--- src/rtl/serial_tx_piso_pkg.sv ---
// Shared definitions for the serial link transmitter: FSM state encoding,
// line levels and a width helper for small counters.
package serial_tx_piso_pkg;

    typedef enum logic [1:0] {
        ST_IDLE  = 2'd0,
        ST_START = 2'd1,
        ST_DATA  = 2'd2,
        ST_STOP  = 2'd3
    } tx_state_e;

    localparam logic START_BIT = 1'b0;
    localparam logic STOP_BIT  = 1'b1;
    localparam logic IDLE_LINE = 1'b1;

    // Counters covering a single value still need one bit.
    function automatic int min1_clog2(input int n);
        return (n > 1) ? $clog2(n) : 1;
    endfunction

endpackage

--- src/rtl/serial_tx_piso_baud_tick_counter.sv ---
// Bit-period counter: tick marks the last enabled clock of each bit.
// clear holds the count at zero so a new frame starts on a fresh bit period.
module baud_tick_counter
    import serial_tx_piso_pkg::*;
#(
    parameter int CLKS_PER_BIT = 4
) (
    input  logic clk,
    input  logic reset,
    input  logic en,
    input  logic clear,
    output logic tick
);

    localparam int CNT_W = min1_clog2(CLKS_PER_BIT);
    localparam logic [CNT_W-1:0] CNT_LAST = CNT_W'(CLKS_PER_BIT - 1);

    logic [CNT_W-1:0] cnt_q, cnt_d;

    always_comb begin
        cnt_d = cnt_q;
        if (en) begin
            if (clear || (cnt_q == CNT_LAST))
                cnt_d = '0;
            else
                cnt_d = cnt_q + CNT_W'(1);
        end
    end

    assign tick = en && !clear && (cnt_q == CNT_LAST);

    always_ff @(posedge clk) begin
        if (reset)
            cnt_q <= '0;
        else
            cnt_q <= cnt_d;
    end

endmodule

--- src/rtl/serial_tx_piso.sv ---
// Parallel-in/serial-out frame transmitter: start bit, DATA_W bits LSB-first,
// stop bit, each held CLKS_PER_BIT enabled clocks. All outputs registered.
module serial_tx_piso
    import serial_tx_piso_pkg::*;
#(
    parameter int DATA_W       = 8,
    parameter int CLKS_PER_BIT = 4
) (
    input  logic              clk,
    input  logic              reset,
    input  logic              en,
    input  logic              tx_start,
    input  logic [DATA_W-1:0] tx_data,
    output logic              tx,
    output logic              busy,
    output logic              done
);

    localparam int BIT_W = min1_clog2(DATA_W);
    localparam logic [BIT_W-1:0] BIT_LAST = BIT_W'(DATA_W - 1);

    tx_state_e         state_q, state_d;
    logic [DATA_W-1:0] shreg_q, shreg_d;
    logic [DATA_W-1:0] shreg_shift;
    logic [BIT_W-1:0]  bit_idx_q, bit_idx_d;
    logic              tx_q, tx_d;
    logic              busy_q, busy_d;
    logic              done_q, done_d;
    logic              tick;

    baud_tick_counter #(
        .CLKS_PER_BIT(CLKS_PER_BIT)
    ) u_baud (
        .clk   (clk),
        .reset (reset),
        .en    (en),
        .clear (state_q == ST_IDLE),
        .tick  (tick)
    );

    assign shreg_shift = shreg_q >> 1;

    // A held tx_start is taken at the stop-bit boundary itself, so
    // back-to-back frames get exactly one stop bit and no idle gap.
    always_comb begin
        state_d   = state_q;
        shreg_d   = shreg_q;
        bit_idx_d = bit_idx_q;
        tx_d      = tx_q;
        busy_d    = busy_q;
        done_d    = done_q;
        if (en) begin
            done_d = 1'b0;
            unique case (state_q)
                ST_IDLE: begin
                    tx_d   = IDLE_LINE;
                    busy_d = 1'b0;
                    if (tx_start) begin
                        shreg_d   = tx_data;
                        bit_idx_d = '0;
                        state_d   = ST_START;
                        tx_d      = START_BIT;
                        busy_d    = 1'b1;
                    end
                end
                ST_START: begin
                    if (tick) begin
                        state_d   = ST_DATA;
                        bit_idx_d = '0;
                        tx_d      = shreg_q[0];
                    end
                end
                ST_DATA: begin
                    if (tick) begin
                        shreg_d = shreg_shift;
                        if (bit_idx_q == BIT_LAST) begin
                            state_d = ST_STOP;
                            tx_d    = STOP_BIT;
                        end else begin
                            bit_idx_d = bit_idx_q + BIT_W'(1);
                            tx_d      = shreg_shift[0];
                        end
                    end
                end
                ST_STOP: begin
                    if (tick) begin
                        done_d = 1'b1;
                        if (tx_start) begin
                            shreg_d   = tx_data;
                            bit_idx_d = '0;
                            state_d   = ST_START;
                            tx_d      = START_BIT;
                            busy_d    = 1'b1;
                        end else begin
                            state_d = ST_IDLE;
                            tx_d    = IDLE_LINE;
                            busy_d  = 1'b0;
                        end
                    end
                end
                default: begin
                    state_d = ST_IDLE;
                    tx_d    = IDLE_LINE;
                    busy_d  = 1'b0;
                end
            endcase
        end
    end

    always_ff @(posedge clk) begin
        if (reset) begin
            state_q   <= ST_IDLE;
            shreg_q   <= '0;
            bit_idx_q <= '0;
            tx_q      <= IDLE_LINE;
            busy_q    <= 1'b0;
            done_q    <= 1'b0;
        end else begin
            state_q   <= state_d;
            shreg_q   <= shreg_d;
            bit_idx_q <= bit_idx_d;
            tx_q      <= tx_d;
            busy_q    <= busy_d;
            done_q    <= done_d;
        end
    end

    assign tx   = tx_q;
    assign busy = busy_q;
    assign done = done_q;

endmodule

--- config.mk ---
export PLATFORM = asap7
export DESIGN_NAME = serial_tx_piso
export DESIGN_NICKNAME = d
export VERILOG_FILES = /design/src/rtl/serial_tx_piso_pkg.sv /design/src/rtl/serial_tx_piso_baud_tick_counter.sv /design/src/rtl/serial_tx_piso.sv
export SDC_FILE = /design/constraint.sdc
export NUM_CORES = 1
export LEC_CHECK = 0
export BUFFER_PORTS_ARGS = -buffer_cell BUFx2_ASAP7_75t_R
export CAP_MARGIN = 20
export CORE_ASPECT_RATIO = 0.5
export CORE_UTILIZATION = 30
export CORNER = WC
export DETAILED_ROUTE_END_ITERATION = 6
export GPL_TIMING_DRIVEN = 0
export HOLD_SLACK_MARGIN = 3.0
export PLACE_DENSITY = 0.57
export SETUP_SLACK_MARGIN = 40.0
export SKIP_CTS_REPAIR_TIMING = 1
export SYNTH_ARGS = -nofsm -noshare
export SYNTH_HDL_FRONTEND = slang
export SYNTH_SLANG_ARGS = --single-unit
--- constraint.sdc ---
# times in ps, capacitances in fF
create_clock -name clk -period 1050 [get_ports clk]
set_input_delay 210 -clock clk [delete_from_list [all_inputs] [get_ports clk]]
set_output_delay 210 -clock clk [all_outputs]
set_load 2 [all_outputs]
==> flow_metrics.env, run 1 <==
export IMPL_netSwitchingFraction_pct=26.5
export IMPL_cts_buffer_count=3
export IMPL_post_route_cell_area_um2=18.2
export IMPL_flop_and_latch_count_out_of_synthesis=18
export IMPL_post_synth_most_frequent_cells="AO21x1_ASAP7_75t_R, DFFHQNx1_ASAP7_75t_R, INVx1_ASAP7_75t_R"
export IMPL_cts_root_buf="BUFx2_ASAP7_75t_R"
export IMPL_register_area_um2=5.25
export IMPL_power_switching_mw=0.00904
export IMPL_worstPathArrival_ps=217
export IMPL_aggregate_global_routing_overflow=0
export IMPL_vdd_ir_drop_worst_v=0.000619
export IMPL_coreArea_um2=49.6
export IMPL_postSynthCellCount=131
export IMPL_post_route_worst_setup_slack_ps=623
export IMPL_finish_net_count=161
export IMPL_finish_utilization_pct=36.7
export IMPL_finalSetupViolations=0
export IMPL_die_width_um=12.3
export IMPL_pin_count_of_the_biggest_net_entering_global_routing=11
export IMPL_post_place_ws_ps=555
export IMPL_power_report_internal_total_mw=0.0248
export IMPL_clkSinkCount=18
export IMPL_floorplan_io_pins=15
export IMPL_ys_flop_type="DFFHQNx1_ASAP7_75t_R"
export IMPL_clk_pin_slew_ps=54
export IMPL_rows=18
export IMPL_clockPowerShare_pct=26.4
export IMPL_placed_cell_area_um2=17.9
export IMPL_fin_setup_tns_ps=0
export IMPL_insertion_delay_ps=69
export IMPL_place_port_buffers=13
export IMPL_synth_top_cell_area_share_pct=33.1
export IMPL_floorplan_initialDensity_pct=32.0
export IMPL_slew_headroom_pct=72.2
export IMPL_post_synth_instance_area_um2=15.9
export IMPL_fillers=250
export IMPL_route_detailed_wl_per_inst_um=1.60
export IMPL_first_pass_iters=3
export IMPL_post_place_cells=180
export IMPL_n_antenna_cell=0
export IMPL_worst_setup_path_end_kind="primary output"
export IMPL_area_growth_syn_to_layout_pct=14.7
export IMPL_clock_tree_htree_level_count=1
export IMPL_final_cycle_utilization_of_the_critical_path_pct=40.7
export IMPL_critical_path_required_ps=840
export IMPL_largest_fanout_of_any_net_on_the_critical_path=2
export IMPL_clockBufferDepth=2
export IMPL_yosysWarnings=1
export IMPL_asyncSetResetFlopFracSynth_pct=0
export IMPL_detail_route_vias_per_cell=6.28
export IMPL_wire_length_of_the_first_global_routing_pass_um=495
export IMPL_result_of_the_run="finished, final reports clean"
export IMPL_synth_area_leader_cell="DFFHQNx1_ASAP7_75t_R"
export IMPL_setup_worst_path_start_class="flop"
export IMPL_ys_top_cells_by_area="DFFHQNx1_ASAP7_75t_R, AO21x1_ASAP7_75t_R, BUFx6f_ASAP7_75t_R"
export IMPL_sum_of_routed_wire_length_over_all_layers_um=295
export IMPL_detail_route_drc_violations=0
export IMPL_antenna_violating_nets_post_route=0
export IMPL_skew_ps=6.41
export IMPL_synth_yosys_seq_area_share_pct=33.1
export IMPL_syn_nets=143
export IMPL_synth_area_per_inst_um2=0.121
export IMPL_cts_tree="done"
export IMPL_power_per_cell_area_nw_per_um2=1870
export IMPL_initialDrtViolationCount=19
export IMPL_slew_viols_final=0
export IMPL_die_span_y_um=7.14
export IMPL_hold_slack_ps=114
export IMPL_layout_cells_non_filler=184
export IMPL_total_number_of_vias=1156
export IMPL_hold_path_class="flop to flop"
export IMPL_drv_max_cap_violation_count=0
export IMPL_power_share_of_the_sequential_group_pct=50.9
export IMPL_final_min_clock_period_ps=427
export IMPL_die_footprint_um2=87.7
export IMPL_yosysUniqueCellTypes=27
export IMPL_tightestPinTransition_ps=89.0
export IMPL_globalplace_congestion=0.512
export IMPL_setup_repair_after_global_routing_missed_its_margin="no"
export IMPL_timing_worst_setup_path_type="flop to primary output"
export IMPL_hold_violations=0
export IMPL_multi_input_area_um2=7.83
export IMPL_share_of_post_route_cells_with_drive_strength_above_1_pct=38.5
export IMPL_comb_power_share_pct=22.7
export IMPL_max_freq_mhz=2340
export IMPL_leakage_nw=237
export IMPL_globalRouteTotalUtil_pct=4.42
export IMPL_dpl_hpwl_um=207
export IMPL_via_count_of_the_first_global_routing_pass=1111
export IMPL_finalPower_mw=0.0341
-- final timing paths --
kind | from | endpoint | slack (ps) | depth (start not counted)
hold reg to reg | shreg_q[7] | shreg_q[7] | 114 | 2
setup reg to reg | u_baud.cnt_q[0] | shreg_q[2] | 672 | 6
setup / recovery | busy | busy | 623 | 2
hold / removal | shreg_q[7] | shreg_q[7] | 114 | 2
-- critical path, cell delays in order, from the launching register on --
cell	delay, ps
DFFHQNx1_ASAP7_75t_R	96
INVx1_ASAP7_75t_R	19
BUFx2_ASAP7_75t_R	33
-- per-layer routing --
layer  vias to the layer above  global-route usage, %  wire length [µm]
M7                           -                      0                 0
M6                           0                      0                 0
M5                           0                   1.54                11
M4                          11                   1.69                24
M3                          61                   8.29               131
M2                         606                   10.1               127
M1                         478                      -                 -
-- sequential cells by signal (all words and copies together), names as in the netlist --
name	flops
done	1
busy	1
bit_idx_q	3
shreg_q	8
tx	1
state_q	2
u_baud.cnt_q	2
-- logic make-up (layout without fill, tap and decap cells) --
group	Yosys count	after routing	share of synthesized area, %
compound gates	38	38	25.5
buf+inv	35	52	17.6
fa+ha+maj	1	1	0.827
flops	18	18	33.1
xor+xnor	1	1	1.01
simple gates	38	38	22.1
-- placed cells by master, fill, tap and decap left out --
cell                  Yosys  layout
BUFx2_ASAP7_75t_R         6      22
AO21x1_ASAP7_75t_R       18      18
DFFHQNx1_ASAP7_75t_R     18      18
INVx1_ASAP7_75t_R        17      17
AND3x1_ASAP7_75t_R       12      12
BUFx6f_ASAP7_75t_R       10      10
OA211x2_ASAP7_75t_R      10      10
NOR2x1_ASAP7_75t_R        8       8
NAND2x1_ASAP7_75t_R       5       5
AND2x2_ASAP7_75t_R        3       3
OA21x2_ASAP7_75t_R        3       3
AND5x1_ASAP7_75t_R        3       3
OR2x2_ASAP7_75t_R         2       2
AO221x1_ASAP7_75t_R       2       2
OR3x1_ASAP7_75t_R         2       2
INVx2_ASAP7_75t_R         1       1
AO32x1_ASAP7_75t_R        1       1
NAND2x2_ASAP7_75t_R       1       1
BUFx3_ASAP7_75t_R         1       1
MAJx2_ASAP7_75t_R         1       1
OAI21x1_ASAP7_75t_R       1       1
AND4x1_ASAP7_75t_R        1       1
AOI21x1_ASAP7_75t_R       1       1
AOI221x1_ASAP7_75t_R      1       1
XNOR2x2_ASAP7_75t_R       1       1
OA33x2_ASAP7_75t_R        1       1
OR4x1_ASAP7_75t_R         1       1
BUFx4f_ASAP7_75t_R        0       1
-- power by group through the flow --
stage	clock (mW)	combinational (mW)	sequential (mW)
final	0.00901	0.00772	0.0174
after global routing	0.00951	0.00814	0.0174
after global placement	0	0.00773	0.0180
after floorplan	0	0.00631	0.0180
after CTS	0.00911	0.00776	0.0174
after detailed placement	0	0.00771	0.0181
-- cell type report --
cell class | count | area share (%)
Tap cell | 36 | 5.77
Multi-Input combinational cell | 78 | 43.0
Timing Repair Buffer | 13 | 5.21
Inverter | 18 | 4.41
Buffer | 17 | 10.9
Clock buffer | 4 | 1.84
Sequential cell | 18 | 28.8
Power figures use the tool's default switching activity.
==> run 2: changes to the inputs <==
--- a/config.mk
+++ b/config.mk
@@ -13,7 +13,7 @@
 export DETAILED_ROUTE_END_ITERATION = 6
 export GPL_TIMING_DRIVEN = 0
 export HOLD_SLACK_MARGIN = 3.0
-export PLACE_DENSITY = 0.57
+export PLACE_DENSITY = 0.58
 export SETUP_SLACK_MARGIN = 40.0
 export SKIP_CTS_REPAIR_TIMING = 1
 export SYNTH_ARGS = -nofsm -noshare
==> constraint.sdc (replaced) <==
# times in ps, capacitances in fF
create_clock -name clk -period 350 [get_ports clk]
set_input_delay 70 -clock clk [delete_from_list [all_inputs] [get_ports clk]]
set_output_delay 70 -clock clk [all_outputs]
set_load 2 [all_outputs]
==> run 2 against run 1 <==
  * The run now ends with setup timing unresolved
  * Critical path depth rose by 5
  * Critical path type is now flop to flop
  * Cell count rose by 5.4%
  * Critical endpoint is now shreg_q[2]
  * Via count rose by 4.4%
==> flow_metrics.env, run 2 (same netlist as run 1, synthesis figures left out) <==
export IMPL_result_of_the_run="complete, but fails checks"
export IMPL_violations="setup timing"
export IMPL_post_route_worst_setup_slack_ps=-14.1
export IMPL_aggregate_global_routing_overflow=0
export IMPL_worst_setup_path_end_kind="flop"
export IMPL_skew_ps=3.26
export IMPL_slew_headroom_pct=71.1
export IMPL_final_min_clock_period_ps=364
export IMPL_hold_violations=0
export IMPL_finalSetupViolations=8
export IMPL_die_footprint_um2=87.7
export IMPL_layout_cells_non_filler=194
export IMPL_biggest_registers_after_layout="shreg_q: 8 flops, bit_idx_q: 3 flops"
export IMPL_setup_worst_path_start_class="flop"
export IMPL_place_port_buffers=13
export IMPL_dpl_hpwl_um=209
export IMPL_setup_repair_after_global_routing_missed_its_margin="yes"
export IMPL_mostFrequentLayoutCell="BUFx2_ASAP7_75t_R"
export IMPL_final_cycle_utilization_of_the_critical_path_pct=104
export IMPL_floorplan_initialDensity_pct=32.0
export IMPL_area_growth_syn_to_layout_pct=19.9
export IMPL_detail_route_drc_violations=0
export IMPL_timing_reg2reg_setup_slack_ps=-14
export IMPL_clockBufferDepth=2
export IMPL_largest_register_ffs=8
export IMPL_coreArea_um2=49.6
export IMPL_first_pass_iters=2
export IMPL_mostFrequentLayoutCells="BUFx2_ASAP7_75t_R, AO21x1_ASAP7_75t_R, DFFHQNx1_ASAP7_75t_R"
export IMPL_critical_path_slowest_cell="DFFHQNx1_ASAP7_75t_R"
export IMPL_initialDrtViolationCount=23
export IMPL_clk_pin_slew_ps=49
export IMPL_via_count_of_the_first_global_routing_pass=1090
export IMPL_wire_length_of_the_first_global_routing_pass_um=493
export IMPL_post_place_ws_ps=-16.0
export IMPL_critical_path_cell_chain="BUFx6f -> OR2x2 -> AO32x1 -> BUFx6f -> NAND2x2 -> OA211x2 -> BUFx6f"
export IMPL_vdd_ir_drop_worst_v=0.00149
export IMPL_finish_net_count=171
export IMPL_share_of_post_route_cells_with_drive_strength_above_1_pct=42.4
export IMPL_pin_count_of_the_biggest_net_entering_global_routing=11
export IMPL_die_width_um=12.3
export IMPL_die_span_y_um=7.14
export IMPL_finish_utilization_pct=38.3
export IMPL_critPathMostFrequentCell="BUFx6f_ASAP7_75t_R"
export IMPL_regMostFlops="shreg_q"
export IMPL_cts_tree="done"
export IMPL_globalplace_congestion=0.519
export IMPL_route_detailed_wl_per_inst_um=1.55
export IMPL_critical_path_required_ps=404
export IMPL_clkSinkCount=18
export IMPL_clock_tree_htree_level_count=1
export IMPL_cts_root_buf="BUFx2_ASAP7_75t_R"
export IMPL_power_per_cell_area_nw_per_um2=5390
export IMPL_total_number_of_vias=1207
export IMPL_worstPathArrival_ps=418
export IMPL_slew_viols_final=0
export IMPL_insertion_delay_ps=68
export IMPL_hold_slack_ps=37.5
export IMPL_max_freq_mhz=2750
export IMPL_hold_path_class="input port to flop"
export IMPL_antenna_violating_nets_post_route=0
export IMPL_detail_route_vias_per_cell=6.22
export IMPL_floorplan_io_pins=15
export IMPL_cts_buffer_count=3
export IMPL_fin_setup_tns_ps=-95.9
export IMPL_post_place_cells=180
export IMPL_max_stage_delay_ps=88
export IMPL_tightestPinTransition_ps=92.4
export IMPL_timing_worst_setup_path_type="flop to flop"
export IMPL_sum_of_routed_wire_length_over_all_layers_um=301
export IMPL_largest_fanout_of_any_net_on_the_critical_path=9
export IMPL_rows=18
export IMPL_leakage_nw=256
export IMPL_drv_max_cap_violation_count=0
export IMPL_n_antenna_cell=0
export IMPL_globalRouteTotalUtil_pct=4.44
run 2: cell count changes in the layout (fill, tap and decap cells not counted):
cell	before	now
BUFx3_ASAP7_75t_R	1	2
BUFx2_ASAP7_75t_R	22	30
BUFx6f_ASAP7_75t_R	10	11
run 2: worst max-delay path: cells and delay by family, from the launching register on:
kind | cells | cell delay [ps]
and+or+nand+nor | 2 | 67
AOI/OAI and AO/OA | 2 | 98
DFF | 1 | 88
buffers and inverters | 3 | 94
run 2: area by class of cell:
class | count | area (µm²)
buffer | 17 | 2.06
inverter | 18 | 0.802
fill | 267 | 30.6
multi-input combinational | 78 | 7.83
clock buffer | 4 | 0.335
sequential | 18 | 5.25
tap | 36 | 1.05
timing repair buffer | 23 | 1.69
run 2: routing by layer:
| layer | wire [µm] | GRT usage, % |
|---|---|---|
| M5 | 14 | 1.69 |
| M7 | 0 | 0 |
| M3 | 134 | 8.33 |
| M6 | 0 | 0 |
| M4 | 21 | 1.74 |
| M2 | 131 | 10.0 |
run 2: final timing paths:
kind,cells past startpoint,end,start
max,7,shreg_q[2],state_q[0]
min,2,state_q[0],reset
max reg2reg,7,shreg_q[2],state_q[0]
min reg2reg,2,shreg_q[7],shreg_q[7]
run 2: per-stage QoR:
stage	total power, mW	area [µm²]
floorplan	0.0725	15.9
global placement	0.0769	17.9
detailed placement	0.0770	17.9
CTS	0.102	18.3
global route	0.106	19.0
finish	0.103	19.0
run 2: power by group:
group / switching (mW) / internal [mW]
Combinational: 0.0104 / 0.0134
Clock: 0.0157 / 0.0109
Sequential: 0.00103 / 0.0508
